==> src/rtl/aes_ctrl_pkg.sv <==
// Shared definitions for the AES encryption and decryption round controllers:
// round counts, datapath mode codes and the controller state encoding.
package aes_ctrl_pkg;

  localparam int NR128 = 10;
  localparam int NR256 = 14;

  localparam logic [1:0] MODE_ARK = 2'b11;
  localparam logic [1:0] MODE_RND = 2'b00;
  localparam logic [1:0] MODE_FIN = 2'b10;

  typedef enum logic [2:0] {
    ST_IDLE,
    ST_LOAD,
    ST_EXPAND,
    ST_INIT,
    ST_ROUND,
    ST_FINAL,
    ST_DONE
  } state_e;

  // Round count for the latched key width, narrowed to the 4-bit counter domain.
  function automatic logic [3:0] nr_sel(input logic aes256, input int nr128, input int nr256);
    return aes256 ? 4'(nr256) : 4'(nr128);
  endfunction

endpackage

==> src/rtl/fsm_dec_if.sv <==
// Control/status bundle between the AES decryption controller and its user
// (request side) plus the datapath strobes it drives.
interface fsm_dec_if;
  logic       stall;
  logic       start;
  logic       key_type;
  logic       key_reuse;
  logic       d_en;
  logic       k_en;
  logic       reset_out;
  logic [1:0] mode;
  logic       key_sel;
  logic       rk_we;
  logic [3:0] rk_addr;
  logic       ready;
  logic       done;

  modport master (
    output stall, start, key_type, key_reuse,
    input  d_en, k_en, reset_out, mode, key_sel, rk_we, rk_addr, ready, done
  );

  modport slave (
    input  stall, start, key_type, key_reuse,
    output d_en, k_en, reset_out, mode, key_sel, rk_we, rk_addr, ready, done
  );
endinterface

==> src/rtl/round_counter.sv <==
// 4-bit up/down round counter with synchronous load, stall hold and
// terminal/one compares used by the AES round controllers.
module round_counter (
  input  logic       clk,
  input  logic       rst,
  input  logic       stall,
  input  logic       load,
  input  logic [3:0] load_val,
  input  logic       inc,
  input  logic       dec,
  input  logic [3:0] term,
  output logic [3:0] cnt,
  output logic       at_term,
  output logic       at_one
);

  logic [3:0] cnt_q;
  logic [3:0] cnt_d;

  always_comb begin
    cnt_d = cnt_q;
    if (!stall) begin
      if (load) begin
        cnt_d = load_val;
      end else if (inc) begin
        cnt_d = cnt_q + 4'd1;
      end else if (dec) begin
        cnt_d = cnt_q - 4'd1;
      end
    end
  end

  always_ff @(posedge clk) begin
    if (rst) begin
      cnt_q <= 4'd0;
    end else begin
      cnt_q <= cnt_d;
    end
  end

  assign cnt     = cnt_q;
  assign at_term = (cnt_q == term);
  assign at_one  = (cnt_q == 4'd1);

endmodule

==> src/rtl/fsm_dec.sv <==
// AES-128/256 decryption controller: expands the key schedule into the round-key
// buffer, then replays it last-to-first through the inverse-round datapath.
module fsm_dec
  import aes_ctrl_pkg::*;
#(
  parameter int NR128 = aes_ctrl_pkg::NR128,
  parameter int NR256 = aes_ctrl_pkg::NR256
) (
  input  logic      clk,
  input  logic      reset_in,
  fsm_dec_if.slave  bus
);

  state_e     state_q, state_d;
  logic       type_q, type_d;
  logic       key_valid_q, key_valid_d;
  logic       full_q, full_d;

  logic [3:0] nr;
  logic [3:0] cnt;
  logic       cnt_load;
  logic [3:0] cnt_val;
  logic       cnt_inc;
  logic       cnt_dec;
  logic       at_term;
  logic       at_one;

  assign nr = nr_sel(type_q, NR128, NR256);

  round_counter u_cnt (
    .clk      (clk),
    .rst      (reset_in),
    .stall    (bus.stall),
    .load     (cnt_load),
    .load_val (cnt_val),
    .inc      (cnt_inc),
    .dec      (cnt_dec),
    .term     (nr),
    .cnt      (cnt),
    .at_term  (at_term),
    .at_one   (at_one)
  );

  always_comb begin
    state_d     = state_q;
    type_d      = type_q;
    key_valid_d = key_valid_q;
    full_d      = full_q;
    cnt_load    = 1'b0;
    cnt_val     = 4'd0;
    cnt_inc     = 1'b0;
    cnt_dec     = 1'b0;
    if (!bus.stall) begin
      case (state_q)
        ST_IDLE: begin
          if (bus.start) begin
            state_d = ST_LOAD;
            // Reuse only when the stored schedule was built for the same key width.
            if (bus.key_reuse && key_valid_q && (bus.key_type == type_q)) begin
              full_d = 1'b0;
            end else begin
              full_d      = 1'b1;
              type_d      = bus.key_type;
              key_valid_d = 1'b0;
            end
          end
        end
        ST_LOAD: begin
          if (full_q) begin
            state_d  = ST_EXPAND;
            cnt_load = 1'b1;
            cnt_val  = 4'd1;
          end else begin
            state_d = ST_INIT;
          end
        end
        ST_EXPAND: begin
          if (at_term) begin
            state_d     = ST_INIT;
            key_valid_d = 1'b1;
          end else begin
            cnt_inc = 1'b1;
          end
        end
        ST_INIT: begin
          state_d  = ST_ROUND;
          cnt_load = 1'b1;
          cnt_val  = nr - 4'd1;
        end
        ST_ROUND: begin
          if (at_one) begin
            state_d = ST_FINAL;
          end else begin
            cnt_dec = 1'b1;
          end
        end
        ST_FINAL: state_d = ST_DONE;
        ST_DONE:  state_d = ST_IDLE;
        default:  state_d = ST_IDLE;
      endcase
    end
  end

  always_ff @(posedge clk) begin
    if (reset_in) begin
      state_q     <= ST_IDLE;
      type_q      <= 1'b0;
      key_valid_q <= 1'b0;
      full_q      <= 1'b0;
    end else begin
      state_q     <= state_d;
      type_q      <= type_d;
      key_valid_q <= key_valid_d;
      full_q      <= full_d;
    end
  end

  // Moore output decode from registered state and counter.
  always_comb begin
    bus.d_en      = 1'b0;
    bus.k_en      = 1'b0;
    bus.reset_out = 1'b0;
    bus.mode      = MODE_ARK;
    bus.key_sel   = type_q;
    bus.rk_we     = 1'b0;
    bus.rk_addr   = 4'd0;
    bus.ready     = 1'b0;
    bus.done      = 1'b0;
    case (state_q)
      ST_IDLE: begin
        bus.ready     = 1'b1;
        bus.reset_out = 1'b1;
      end
      ST_LOAD: begin
        bus.d_en  = 1'b1;
        bus.k_en  = full_q;
        bus.rk_we = full_q;
      end
      ST_EXPAND: begin
        bus.rk_we   = 1'b1;
        bus.rk_addr = cnt;
      end
      ST_INIT: begin
        bus.mode    = MODE_ARK;
        bus.rk_addr = nr;
      end
      ST_ROUND: begin
        bus.mode    = MODE_RND;
        bus.rk_addr = cnt;
      end
      ST_FINAL: begin
        bus.mode    = MODE_FIN;
        bus.rk_addr = 4'd0;
      end
      ST_DONE: bus.done = 1'b1;
      default: bus.ready = 1'b0;
    endcase
  end

endmodule
==> src/flat_wrapper.sv <==
// flat-port wrapper written by rule: the top's interface ports become plain ports
module fsm_dec_flat import aes_ctrl_pkg::*;
#(
  parameter int NR128 = aes_ctrl_pkg::NR128,
  parameter int NR256 = aes_ctrl_pkg::NR256
)
  (clk, reset_in, bus_stall, bus_start, bus_key_type, bus_key_reuse, bus_d_en, bus_k_en, bus_reset_out, bus_mode, bus_key_sel, bus_rk_we, bus_rk_addr, bus_ready, bus_done);
  fsm_dec_if bus_i ();
  input  logic clk;
  input  logic reset_in;
  input wire logic [$bits(bus_i.stall)-1:0] bus_stall;
  input wire logic [$bits(bus_i.start)-1:0] bus_start;
  input wire logic [$bits(bus_i.key_type)-1:0] bus_key_type;
  input wire logic [$bits(bus_i.key_reuse)-1:0] bus_key_reuse;
  output wire logic [$bits(bus_i.d_en)-1:0] bus_d_en;
  output wire logic [$bits(bus_i.k_en)-1:0] bus_k_en;
  output wire logic [$bits(bus_i.reset_out)-1:0] bus_reset_out;
  output wire logic [$bits(bus_i.mode)-1:0] bus_mode;
  output wire logic [$bits(bus_i.key_sel)-1:0] bus_key_sel;
  output wire logic [$bits(bus_i.rk_we)-1:0] bus_rk_we;
  output wire logic [$bits(bus_i.rk_addr)-1:0] bus_rk_addr;
  output wire logic [$bits(bus_i.ready)-1:0] bus_ready;
  output wire logic [$bits(bus_i.done)-1:0] bus_done;
  assign bus_i.stall = bus_stall;
  assign bus_i.start = bus_start;
  assign bus_i.key_type = bus_key_type;
  assign bus_i.key_reuse = bus_key_reuse;
  assign bus_d_en = bus_i.d_en;
  assign bus_k_en = bus_i.k_en;
  assign bus_reset_out = bus_i.reset_out;
  assign bus_mode = bus_i.mode;
  assign bus_key_sel = bus_i.key_sel;
  assign bus_rk_we = bus_i.rk_we;
  assign bus_rk_addr = bus_i.rk_addr;
  assign bus_ready = bus_i.ready;
  assign bus_done = bus_i.done;
  fsm_dec #(.NR128(NR128), .NR256(NR256)) u_core (.clk(clk), .reset_in(reset_in), .bus(bus_i));
endmodule
==> config.mk <==
export PLATFORM = ihp-sg13g2
export DESIGN_NAME = fsm_dec_flat
export DESIGN_NICKNAME = d
export VERILOG_FILES = /design/src/rtl/aes_ctrl_pkg.sv /design/src/rtl/fsm_dec_if.sv /design/src/rtl/round_counter.sv /design/src/rtl/fsm_dec.sv /design/src/flat_wrapper.sv
export SDC_FILE = /design/constraint.sdc
export NUM_CORES = 1
export LEC_CHECK = 0
export BUFFER_PORTS_ARGS = -buffer_cell sg13g2_buf_2
export CAP_MARGIN = 20
export CORE_MARGIN = 25
export CORE_UTILIZATION = 40
export CTS_CLUSTER_DIAMETER = 150
export CTS_CLUSTER_SIZE = 6
export DETAILED_ROUTE_END_ITERATION = 8
export PLACE_DENSITY = 0.66
export SKIP_LAST_GASP = 1
export SLEW_MARGIN = 20
export SYNTH_ARGS = -nofsm -noshare
export SYNTH_HDL_FRONTEND = slang
export SYNTH_HIERARCHICAL = 1
export SYNTH_SLANG_ARGS = --single-unit
==> constraint.sdc <==
create_clock -name clk -period 2.45 [get_ports clk]
set_clock_uncertainty 0.2 [all_clocks]
set_input_delay 0 -clock clk [delete_from_list [all_inputs] [get_ports clk]]
set_output_delay 0 -clock clk [all_outputs]
set_load 0.02 [all_outputs]
==> results.md, run 1 <==
- Hold path depth: 3
- Row Count: 16
- Total wire length: ~3.2 mm
- DR vias: 901
- Grt total ovfl: 0
- Startpoint Class: input port
- Worst Hold Class: in2reg
- Num CTS Buffers: 3
- Critical path class: in2reg
- Synth Flop Type: dfrbpq_1
- Number of port buffers: 18
- Routed WL per cell: between 15 and 20 µm
- Total track usage: 0.03822
- Post-synthesis cell type count: 33
- Worst-path clk slew: around 0.060 ns
- Mean Syn Cell Area: 13.29 µm²
- Root buffer cell: buf_2
- Crit-path max FO: 6
- Max Freq: between 0.5 and 0.6 GHz
- Die ar.: 12620 µm²
- Mapped Area: about 1600 µm²
- DR DRC count: 0
- IO Count: 19
- Synth area leader: dfrbpq_1
- Vias/cell: 5.631
- IR drop worst, VDD: roughly 0.0013 V
- DP HPWL: about 2.5 mm
- Arrival @ worst endpoint: ~1.6 ns
- Initial Utilization: 0.4185
- Worst hold start: reset_in
- TNS Setup: 0 ns
- Crit path required time: 2.29 ns
- Setup ws final: 0.6773 ns
- TritonRoute pass-1 iters: 4
- Min cycle time layout: 1.773 ns
- Layout net count: between 150 and 200
- Final Hold Fails: 0
- Most frequent cells in the layout: buf_2 (21), nor2_1 (15), tiehi (12)
- Metal3 Wirelength: between 1 and 1.5 mm
- Period utilization: 0.7235
- Largest net degree at the start of global routing: 9
- Wire length on Metal2: 1.640 mm
- Fraction of layout cells with a size suffix above 1: 0.1625
- Commonest non-fill, non-tap cell in the layout: buf_2
- Setup slack, reg-to-reg: 0.70 ns
- Synth Warn #: 5
- Sequential area share after synthesis: 0.3151
- Rel. slew slack: 0.8350
- Final weighted congestion in routability-driven placement: between 0.5 and 0.6
- Worst r2r dst: u_core/u_cnt/cnt[3]
- Die W: 112.4 µm
- DRT iter0 DRCs: between 60 and 70
- Worst-Margin Slew: 0.4137 ns
- Post-Synthesis Cells: roughly 120
- Worst reg-to-reg path cell count: 8
- Core area: 3716 µm²
- Design Power: roughly 360 µW
- Area Growth Syn to Fin: 23.92%
- Crit. End Element: register
- Cell Pwr Density: around 190 nW/µm²
- DIE HEIGHT: 112.4 µm
- Number of global-route vias before repair: 907
- Max Slew Vio Count: 0
- CTS tree: built
- Flops & latches, synth: 10
- Tapcells: 0
- # clock sinks: 10
- Unrepaired setup endpoints after global routing: false
- Final ANT Viol Nets: 0
- Min-Delay Endpoint: u_core/u_cnt/cnt[0]
- Later-pin clock latency in the skew report: between 0.15 and 0.2 ns
- Static Leakage: roughly 0.12 µW
- Longest Clk Path Bufs: 2
- Initial antenna violation count: 0
- Place WS: roughly 0.76 ns
- Fill cells: around 240
- H-tree depth: 1
- DR WL Metal4: about 89 µm
- Final setup vio count: 0
- Largest cells by area after synthesis: dfrbpq_1 (32%), nor2_1 (7.0%), a21oi_1 (6.4%), o21ai_1 (6.4%), nor3_1 (5.3%)
- # Max-Cap Violations: 0
- Number of max-fanout violations in the final report: 0
- ANT cells: 0
- RR Startpoint: u_core/state_q[1]
- Outcome: finished clean
- Synth top area share: 0.3151
- First-pass GRT wire length: ~5.4 mm
[where the power goes]
group	total (µW)	internal [µW]	switching, µW
Clock	61.8	24.5	37.2
Combinational	68.8	31.9	36.8
Sequential	233	227	5.85
Total	364	284	79.9
[sequential cells by signal (all words and copies together), names as in the netlist]
register and count:
u_core/u_cnt/cnt 4, u_core/state_q 3, u_core/bus.key_sel 1, u_core/full_q 1, u_core/key_valid_q 1
[through the flow]
step / hold slack, ns / utilization / cell area (µm²) / instances
3_5_place_dp: -0.05502 / 0.4805 / 1785 / 150
6_report: 0.1339 / 0.5186 / 1927 / 160
2_1_floorplan: -0.1473 / - / 1635 / 128
5_1_grt: 0.1446 / 0.5186 / 1927 / 160
4_1_cts: 0.1317 / 0.5186 / 1927 / 160
3_3_place_gp: -0.05625 / 0.4805 / 1785 / 150
[kinds of logic (layout without fill, tap and decap cells)]
group	after synthesis	in the layout	share of synthesized area
DFF	10	10	0.3151
AOI/OAI and AO/OA	27	27	0.1680
other	3	14	0.01400
buffers and inverters	11	43	0.07235
muxes	3	3	0.03501
xor gates and xnor gates	6	6	0.05601
and+or+nand+nor	57	57	0.3396
[how the worst max path moves through the flow]
stage	to	from	cells past startpoint	slack [ns]
CTS	u_core/u_cnt/cnt[3]	bus_stall	10	0.72
finish	u_core/u_cnt/cnt[3]	bus_stall	10	0.68
global route	u_core/u_cnt/cnt[1]	u_core/state_q[2]	8	0.54
floorplan	u_core/u_cnt/cnt[3]	u_core/state_q[2]	9	0.87
global placement	u_core/u_cnt/cnt[3]	u_core/state_q[1]	8	0.80
detailed placement	u_core/u_cnt/cnt[1]	u_core/state_q[1]	8	0.76
[Yosys cell counts, drive strengths merged (2+ instances only)]
cell type / count
a21o: 2
nor2b: 4
buf: 6
nand3: 2
xor2: 4
and3: 2
or2: 2
xnor2: 2
mux2: 3
nand2: 7
a22oi: 2
nand2b: 5
inv: 5
a21oi: 11
tiehi: 2
nor3: 10
dfrbpq: 10
o21ai: 11
nor4: 4
nor2: 17
[worst max-delay path, cell delays in order]
cell and delay [ns]:
dlygate4sd3_1 0.36, buf_2 0.10, buf_1 0.13, nand2b_1 0.15
nor2b_1 0.10, nor2b_1 0.28, and4_1 0.24, o21ai_1 0.07
a21o_1 0.12, a21oi_1 0.07
[timing repair]
action / CTS / global route
resized for setup: 0 / 0
setup buffers: 0 / 0
endpoints found under the hold margin: 10 / 0
hold buffers: 7 / 0
[layer usage]
metal,vias to the layer above,GRT usage,share of wire
Metal5,-,0,0
Metal4,0,0,0.028
Metal3,15,0.05804,0.45
Metal2,402,0.09996,0.52
Metal1,484,-,-
[area by class of cell]
cell class | count | area (µm²) | area share
multi-input combinational | 93 | 930.8 | 0.4830
sequential | 10 | 489.9 | 0.2542
timing repair buffer | 35 | 350.2 | 0.1817
tie | 14 | 101.6 | 0.05273
clock buffer | 3 | 27.22 | 0.01412
inverter | 5 | 27.22 | 0.01412
(Power assumes the default switching activity.)
==> run 2: changes to the inputs <==
--- a/config.mk
+++ b/config.mk
@@ -12,7 +12,7 @@
 export CTS_CLUSTER_DIAMETER = 150
 export CTS_CLUSTER_SIZE = 6
 export DETAILED_ROUTE_END_ITERATION = 8
-export PLACE_DENSITY = 0.66
+export PLACE_DENSITY = 0.68
 export SKIP_LAST_GASP = 1
 export SLEW_MARGIN = 20
 export SYNTH_ARGS = -nofsm -noshare
==> constraint.sdc (replaced) <==
create_clock -name clk -period 1.5 [get_ports clk]
set_clock_uncertainty 0.2 [all_clocks]
set_input_delay 0 -clock clk [delete_from_list [all_inputs] [get_ports clk]]
set_output_delay 0 -clock clk [all_outputs]
set_load 0.02 [all_outputs]
==> run 2 against run 1 <==
Die area did not move. Non-clock buffer count is 7 higher. Utilization up 2.8 points. Combinational power up 82%. Clock power up 56%. Sequential share of layout area decreased by 0.96 points. Worst setup slack worse by 0.60 ns. Critical path type unchanged. Total power grew 66%.
==> results.md, run 2 (same netlist as run 1, synthesis figures left out) <==
- Critical path class: in2reg (unchanged)
- Worst-path clk slew: 0.06 ns (about the same)
- Final Cell Area: 2032 µm² (was 1927 µm²)
- DR WL Metal4: 83 µm (was 89 µm)
- Unrepaired setup endpoints after global routing: false (unchanged)
- Longest Clk Path Bufs: 2 (unchanged)
- Pint: 470.4 µW (was 283.7 µW)
- Outcome: finished clean (unchanged)
- Total track usage: 0.03847 (was 0.03822)
- Die ar.: 12620 µm² (unchanged)
- Switching power total: 131.8 µW (was 79.92 µW)
- Routed WL per cell: 20.53 µm (was 19.80 µm)
- Final ANT Viol Nets: 0 (unchanged)
- Grt total ovfl: 0 (unchanged)
- Metal3 Wirelength: 1.490 mm (was 1.438 mm)
- Initial antenna violation count: 0 (unchanged)
- Vias/cell: 5.659 (was 5.631)
- ANT cells: 0 (unchanged)
- Number of max-fanout violations in the final report: 0 (unchanged)
- DRT iter0 DRCs: 88 (was 64)
- Period utilization: 0.9516
- Row Count: 16 (unchanged)
- TNS Setup: 0 ns (unchanged)
- DR DRC count: 0 (unchanged)
- Crit-path max FO: 7 (was 6)
- Static Leakage: 0.1135 µW (was 0.1165 µW)
- Setup slack, reg-to-reg: 0.10 ns (was 0.70 ns)
- WP buf/inv: 2 (was 3)
- Crit-path leading delay family: simple AND/OR/NAND/NOR gates (unchanged)
- Die W: 112.4 µm (unchanged)
- Worst Hold Class: in2reg (unchanged)
- Initial Utilization: 0.4185 (unchanged)
- Crit path required time: 1.34 ns (was 2.29 ns)
- Max incr delay on CP: 0.36 ns (about the same)
- Design Power: 602.4 µW (was 363.7 µW)
- Final Hold Fails: 0 (unchanged)
- IO Count: 19 (unchanged)
- Layout net count: 175 (was 168)
- DP HPWL: 2.617 mm (was 2.539 mm)
- Num CTS Buffers: 3 (unchanged)
- Dpl cell area: 1840 µm² (was 1785 µm²)
- TritonRoute pass-1 iters: 4 (unchanged)
- Max Freq: between 0.7 and 0.8 GHz
- Slowest CP cell: dlygate4sd3_1 (unchanged)
- DR vias: 945 (was 901)
- Clock group share of total power: 0.160 (was 0.170)
- Critical path's most frequent cell: nor2b_2 (was nor2b_1)
- # clock sinks: 10 (unchanged)
- Wire length on Metal2: 1.853 mm (was 1.640 mm)
- Switching share of power: 0.2188 (was 0.2197)
- IR drop worst, VDD: 0.002150 V (was 0.001260 V)
- Number of flip-flops under the largest register name: 4 (unchanged)
- Min cycle time layout: roughly 1.4 ns
- Most frequent cells in the layout: buf_2 (23), buf_1 (16), nor2_1 (14) (was buf_2 (21), nor2_1 (15), tiehi (12))
- Total wire length: 3.428 mm (was 3.168 mm)
- Final weighted congestion in routability-driven placement: 0.5031 (was 0.5059)
- CTS tree: built (unchanged)
- Number of global-route vias before repair: 898 (was 907)
- Worst-Margin Slew: 0.1989 ns (was 0.4137 ns)
- Place WS: 0.04739 ns (was 0.7594 ns)
- Rel. slew slack: 0.9207 (was 0.8350)
- Cell Chain, Critical Path: dlygate4sd3_1 > buf_2 > nand2b_2 > nor2b_2 > nor2b_2 > nor3_2 > or2_2 > a21o_1 > a21oi_1 (was dlygate4sd3_1 > buf_2 > buf_1 > nand2b_1 > nor2b_1 > nor2b_1 > and4_1 > o21ai_1 > a21o_1 > a21oi_1)
- Later-pin clock latency in the skew report: 0.16 ns (was 0.17 ns)
- # Max-Cap Violations: 0 (unchanged)
- Startpoint Class: input port (unchanged)
- First-pass GRT wire length: 5.299 mm (was 5.356 mm)
- Sequential Power Share: 0.631 (was 0.641)
- Fraction of layout cells with a size suffix above 1: 0.2455 (was 0.1625)
- Area Growth Syn to Fin: 30.69% (was 23.92%)
- Crit. End Element: register (unchanged)
- Cell Pwr Density: 296.4 nW/µm² (was 188.8 nW/µm²)
- Tapcells: 0 (unchanged)
- Core area: 3716 µm² (unchanged)
- Commonest non-fill, non-tap cell in the layout: buf_2 (unchanged)
- Hold_ws: 0.1504 ns (was 0.1339 ns)
- Combinational share of power: 0.208 (was 0.189)
- Max Slew Vio Count: 0 (unchanged)
- H-tree depth: 1 (unchanged)
- Number of port buffers: 18 (unchanged)
- Root buffer cell: buf_2 (unchanged)
- Setup ws final: 0.07264 ns (was 0.6773 ns)
- Final setup vio count: 0 (unchanged)
- DIE HEIGHT: 112.4 µm (unchanged)
- Largest net degree at the start of global routing: 9 (unchanged)
- Arrival @ worst endpoint: 1.27 ns (was 1.61 ns)
run 2: worst register-to-register path, delay by kind of cell (launching register included):
| kind | cells | stage delay, ns |
|---|---|---|
| flops | 1 | 0.23 |
| compound gates | 2 | 0.19 |
| simple gates | 5 | 0.66 |
run 2: final timing paths:
check,start,end,depth (start not counted)
max,bus_stall,u_core/u_cnt/cnt[3],9
min,reset_in,u_core/u_cnt/cnt[2],3
max reg2reg,u_core/state_q[2],u_core/u_cnt/cnt[3],7
min reg2reg,u_core/state_q[0],u_core/state_q[1],2
run 2: metal layers:
layer | share of wire | vias to the layer above | track usage
Metal2 | 0.54 | 429 | 0.1049
Metal1 | - | 497 | -
Metal4 | 0.024 | 0 | 0
Metal3 | 0.43 | 19 | 0.05515
Metal5 | 0 | - | 0
run 2: power by group through the flow:
stage               logic [µW]  clock network, µW  registers (µW)
finish                     125               96.5             380
global route               138                114             380
CTS                        118               99.6             378
detailed placement         110                  0             385
global placement           108                  0             384
floorplan                 74.7                  0             387
run 2: final cells by class:
cell class / count / area, µm²
multi-input combinational: 93 / 981.6
timing repair buffer: 42 / 395.5
clock buffer: 3 / 27.22
fill: 220 / 1684
sequential: 10 / 497.1
inverter: 5 / 29.03
tie: 14 / 101.6
run 2: what timing repair did:
| action | 4_1_cts | 5_1_grt |
|---|---|---|
| hold buffers | 6 | 0 |
| endpoints found under the hold margin | 10 | 0 |
| endpoints found under the setup margin | 0 | 4 |
| setup buffers | 0 | 2 |
| resized for setup | 0 | 11 |
run 2: metrics by stage:
step	util	std cells
after CTS	0.5288	165
final	0.5469	167
after detailed placement	0.4951	156
after global routing	0.5469	167
after global placement	0.4951	156
after floorplan	-	128
==> run 3: changes to the inputs <==
--- a/config.mk
+++ b/config.mk
@@ -5,14 +5,14 @@
 export SDC_FILE = /design/constraint.sdc
 export NUM_CORES = 1
 export LEC_CHECK = 0
-export BUFFER_PORTS_ARGS = -buffer_cell sg13g2_buf_2
 export CAP_MARGIN = 20
 export CORE_MARGIN = 25
 export CORE_UTILIZATION = 40
 export CTS_CLUSTER_DIAMETER = 150
 export CTS_CLUSTER_SIZE = 6
 export DETAILED_ROUTE_END_ITERATION = 8
-export PLACE_DENSITY = 0.68
+export DONT_BUFFER_PORTS = 1
+export PLACE_DENSITY = 0.62
 export SKIP_LAST_GASP = 1
 export SLEW_MARGIN = 20
 export SYNTH_ARGS = -nofsm -noshare
==> run 3 against run 2 <==
Sequential power is essentially flat. Critical endpoint unchanged. Critical path type is now reg2reg. Hold slack got worse by 0.092 ns. Maximum frequency down 0.55%. Combinational power down 6%. Worst setup slack worse by 0.0080 ns. Largest cell class unchanged.
==> results.md, run 3 (same netlist as run 1, synthesis figures left out) <==
- Initial antenna violation count: 0 (unchanged)
- CTS tree: built (unchanged)
- Max Freq: 0.6967 GHz (was 0.7006 GHz)
- Worst-Margin Slew: 0.3187 ns (was 0.1989 ns)
- Routed WL per cell: 21.13 µm (was 20.53 µm)
- Final ANT Viol Nets: 0 (unchanged)
- Rel. slew slack: 0.8729 (was 0.9207)
- Hold_ws: 0.05793 ns (was 0.1504 ns)
- Switching power total: 127.6 µW (was 131.8 µW)
- TNS Setup: 0 ns (unchanged)
- Die ar.: 12620 µm² (unchanged)
- Crit. End Element: register (unchanged)
- Crit path required time: 1.33 ns (was 1.34 ns)
- Core area: 3716 µm² (unchanged)
- Period utilization: 0.9569 (was 0.9516)
- IO Count: 19 (unchanged)
- Max Slew Vio Count: 0 (unchanged)
- Critical path class: reg2reg (was in2reg)
- Design Power: 593.0 µW (was 602.4 µW)
- Min cycle time layout: 1.435 ns (was 1.427 ns)
- DIE HEIGHT: 112.4 µm (unchanged)
- Longest Clk Path Bufs: 2 (unchanged)
- Vias/cell: 5.637 (was 5.659)
- Static Leakage: 0.1194 µW (was 0.1135 µW)
- Area Growth Syn to Fin: 24.39% (was 30.69%)
- Largest net degree at the start of global routing: 11 (was 9)
- Number of max-fanout violations in the final report: 0 (unchanged)
- Total wire length: 3.318 mm (was 3.428 mm)
- Fraction of layout cells with a size suffix above 1: 0.1210 (was 0.2455)
- Root buffer cell: buf_2 (unchanged)
- Number of global-route vias before repair: 866 (was 898)
- DRT iter0 DRCs: 50 (was 88)
- Startpoint Class: register (was input port)
- Combinational share of power: 0.200 (was 0.208)
- DR DRC count: 0 (unchanged)
- Arrival @ worst endpoint: 1.26 ns (was 1.27 ns)
- Final non-filler cell total: 157 (was 167)
- Final Hold Fails: 0 (unchanged)
- Initial Utilization: 0.4185 (unchanged)
- Outcome: finished clean (unchanged)
- Commonest non-fill, non-tap cell in the layout: buf_1 (was buf_2)
- Switching share of power: 0.2152 (was 0.2188)
- Layout net count: 165 (was 175)
- First-pass GRT wire length: 5.241 mm (was 5.299 mm)
- Num CTS Buffers: 3 (unchanged)
- Pint: 465.3 µW (was 470.4 µW)
- Row Count: 16 (unchanged)
- Number of port buffers: 0 (was 18)
- Clock group share of total power: 0.162 (was 0.160)
- Grt total ovfl: 0 (unchanged)
- DR vias: 885 (was 945)
- # clock sinks: 10 (unchanged)
- Final weighted congestion in routability-driven placement: 0.5117 (was 0.5031)
- Number of flip-flops under the largest register name: 4 (unchanged)
- Die W: 112.4 µm (unchanged)
- Later-pin clock latency in the skew report: 0.16 ns (about the same)
- # Max-Cap Violations: 0 (unchanged)
- Tapcells: 0 (unchanged)
- ANT cells: 0 (unchanged)
- TritonRoute pass-1 iters: 4 (unchanged)
- H-tree depth: 1 (unchanged)
- Total track usage: 0.03739 (was 0.03847)
- DP Cell Count: 141 (was 156)
- DP HPWL: 2.588 mm (was 2.617 mm)
- Final setup vio count: 0 (unchanged)
- Crit-path max FO: 6 (was 7)
- Most frequent cells in the layout: buf_1 (22), nor2_1 (14), tiehi (12) (was buf_2 (23), buf_1 (16), nor2_1 (14))
- Cell Pwr Density: 306.6 nW/µm² (was 296.4 nW/µm²)
- Sequential Power Share: 0.639 (was 0.631)
- IR drop worst, VDD: 0.004962 V (was 0.002150 V)
- Worst-path clk slew: 0.06 ns (about the same)
- Worst Hold Class: in2reg (unchanged)
==> run 3: cell types whose count changed in the layout (fill, tap and decap cells not counted) <==
cell,before,now
dlygate4sd3_1,6,9
buf_2,23,4
nand2b_1,3,5
buf_1,16,22
nor3_2,2,1
nand2b_2,2,0
nor3_1,8,9
==> run 3: worst max-delay path, cell delays in order (launching register included) <==
cell and delay (ns):
dfrbpq_1 0.21, xor2_1 0.12, nor4_2 0.19, nor2b_2 0.10
buf_1 0.09, nor4_2 0.12, o21ai_1 0.08, a21o_1 0.11
a21oi_1 0.09
==> run 3: final cells by class <==
type / instances / area (µm²)
clock buffers: 3 / 27.22
fillers: 224 / 1782
inverters: 5 / 29.03
multi-input cells: 93 / 963.4
flip-flops and latches: 10 / 497.1
tie cells: 14 / 101.6
repair buffers: 32 / 315.7
==> run 3: per-layer routing <==
layer | wire, µm | part of all wire | global-route usage
Metal4 | 76 | 0.023 | 0
Metal2 | 1700 | 0.51 | 0.09729
Metal3 | 1535 | 0.46 | 0.05718
Metal5 | 6 | 0.0018 | 0
==> run 3: power groups by stage <==
stage | Clock [µW] | Sequential [µW] | Combinational [µW]
after floorplan | 0 | 387 | 74.7
after global placement | 0 | 383 | 93.6
after detailed placement | 0 | 384 | 96.6
after CTS | 103 | 377 | 114
after global routing | 112 | 378 | 131
final | 95.9 | 379 | 118
==> run 3: worst paths after layout <==
path / cells after the start / to / slack (ns) / start
min: 5 / u_core/u_cnt/cnt[3] / 0.06 / bus_stall
max: 8 / u_core/u_cnt/cnt[3] / 0.06 / u_core/u_cnt/cnt[0]
max reg2reg: 8 / u_core/u_cnt/cnt[3] / 0.06 / u_core/u_cnt/cnt[0]
min reg2reg: 2 / u_core/key_valid_q / 0.16 / u_core/key_valid_q
==> run 3: timing repair <==
item,in CTS,in global routing
setup endpoints to repair,0,4
gates resized for setup,0,7
hold endpoints to repair,10,0
setup buffers,0,3
hold buffers,9,0
==> run 3: through the flow <==
stage                     utilization  cell area (µm²)  worst slack, ns
after floorplan                     -             1644         0.004699
after global placement         0.4570             1698          0.07215
after detailed placement       0.4570             1698          0.04658
after CTS                      0.5039             1872          0.02613
after global routing           0.5205             1934        -0.005698
final                          0.5205             1934          0.06468
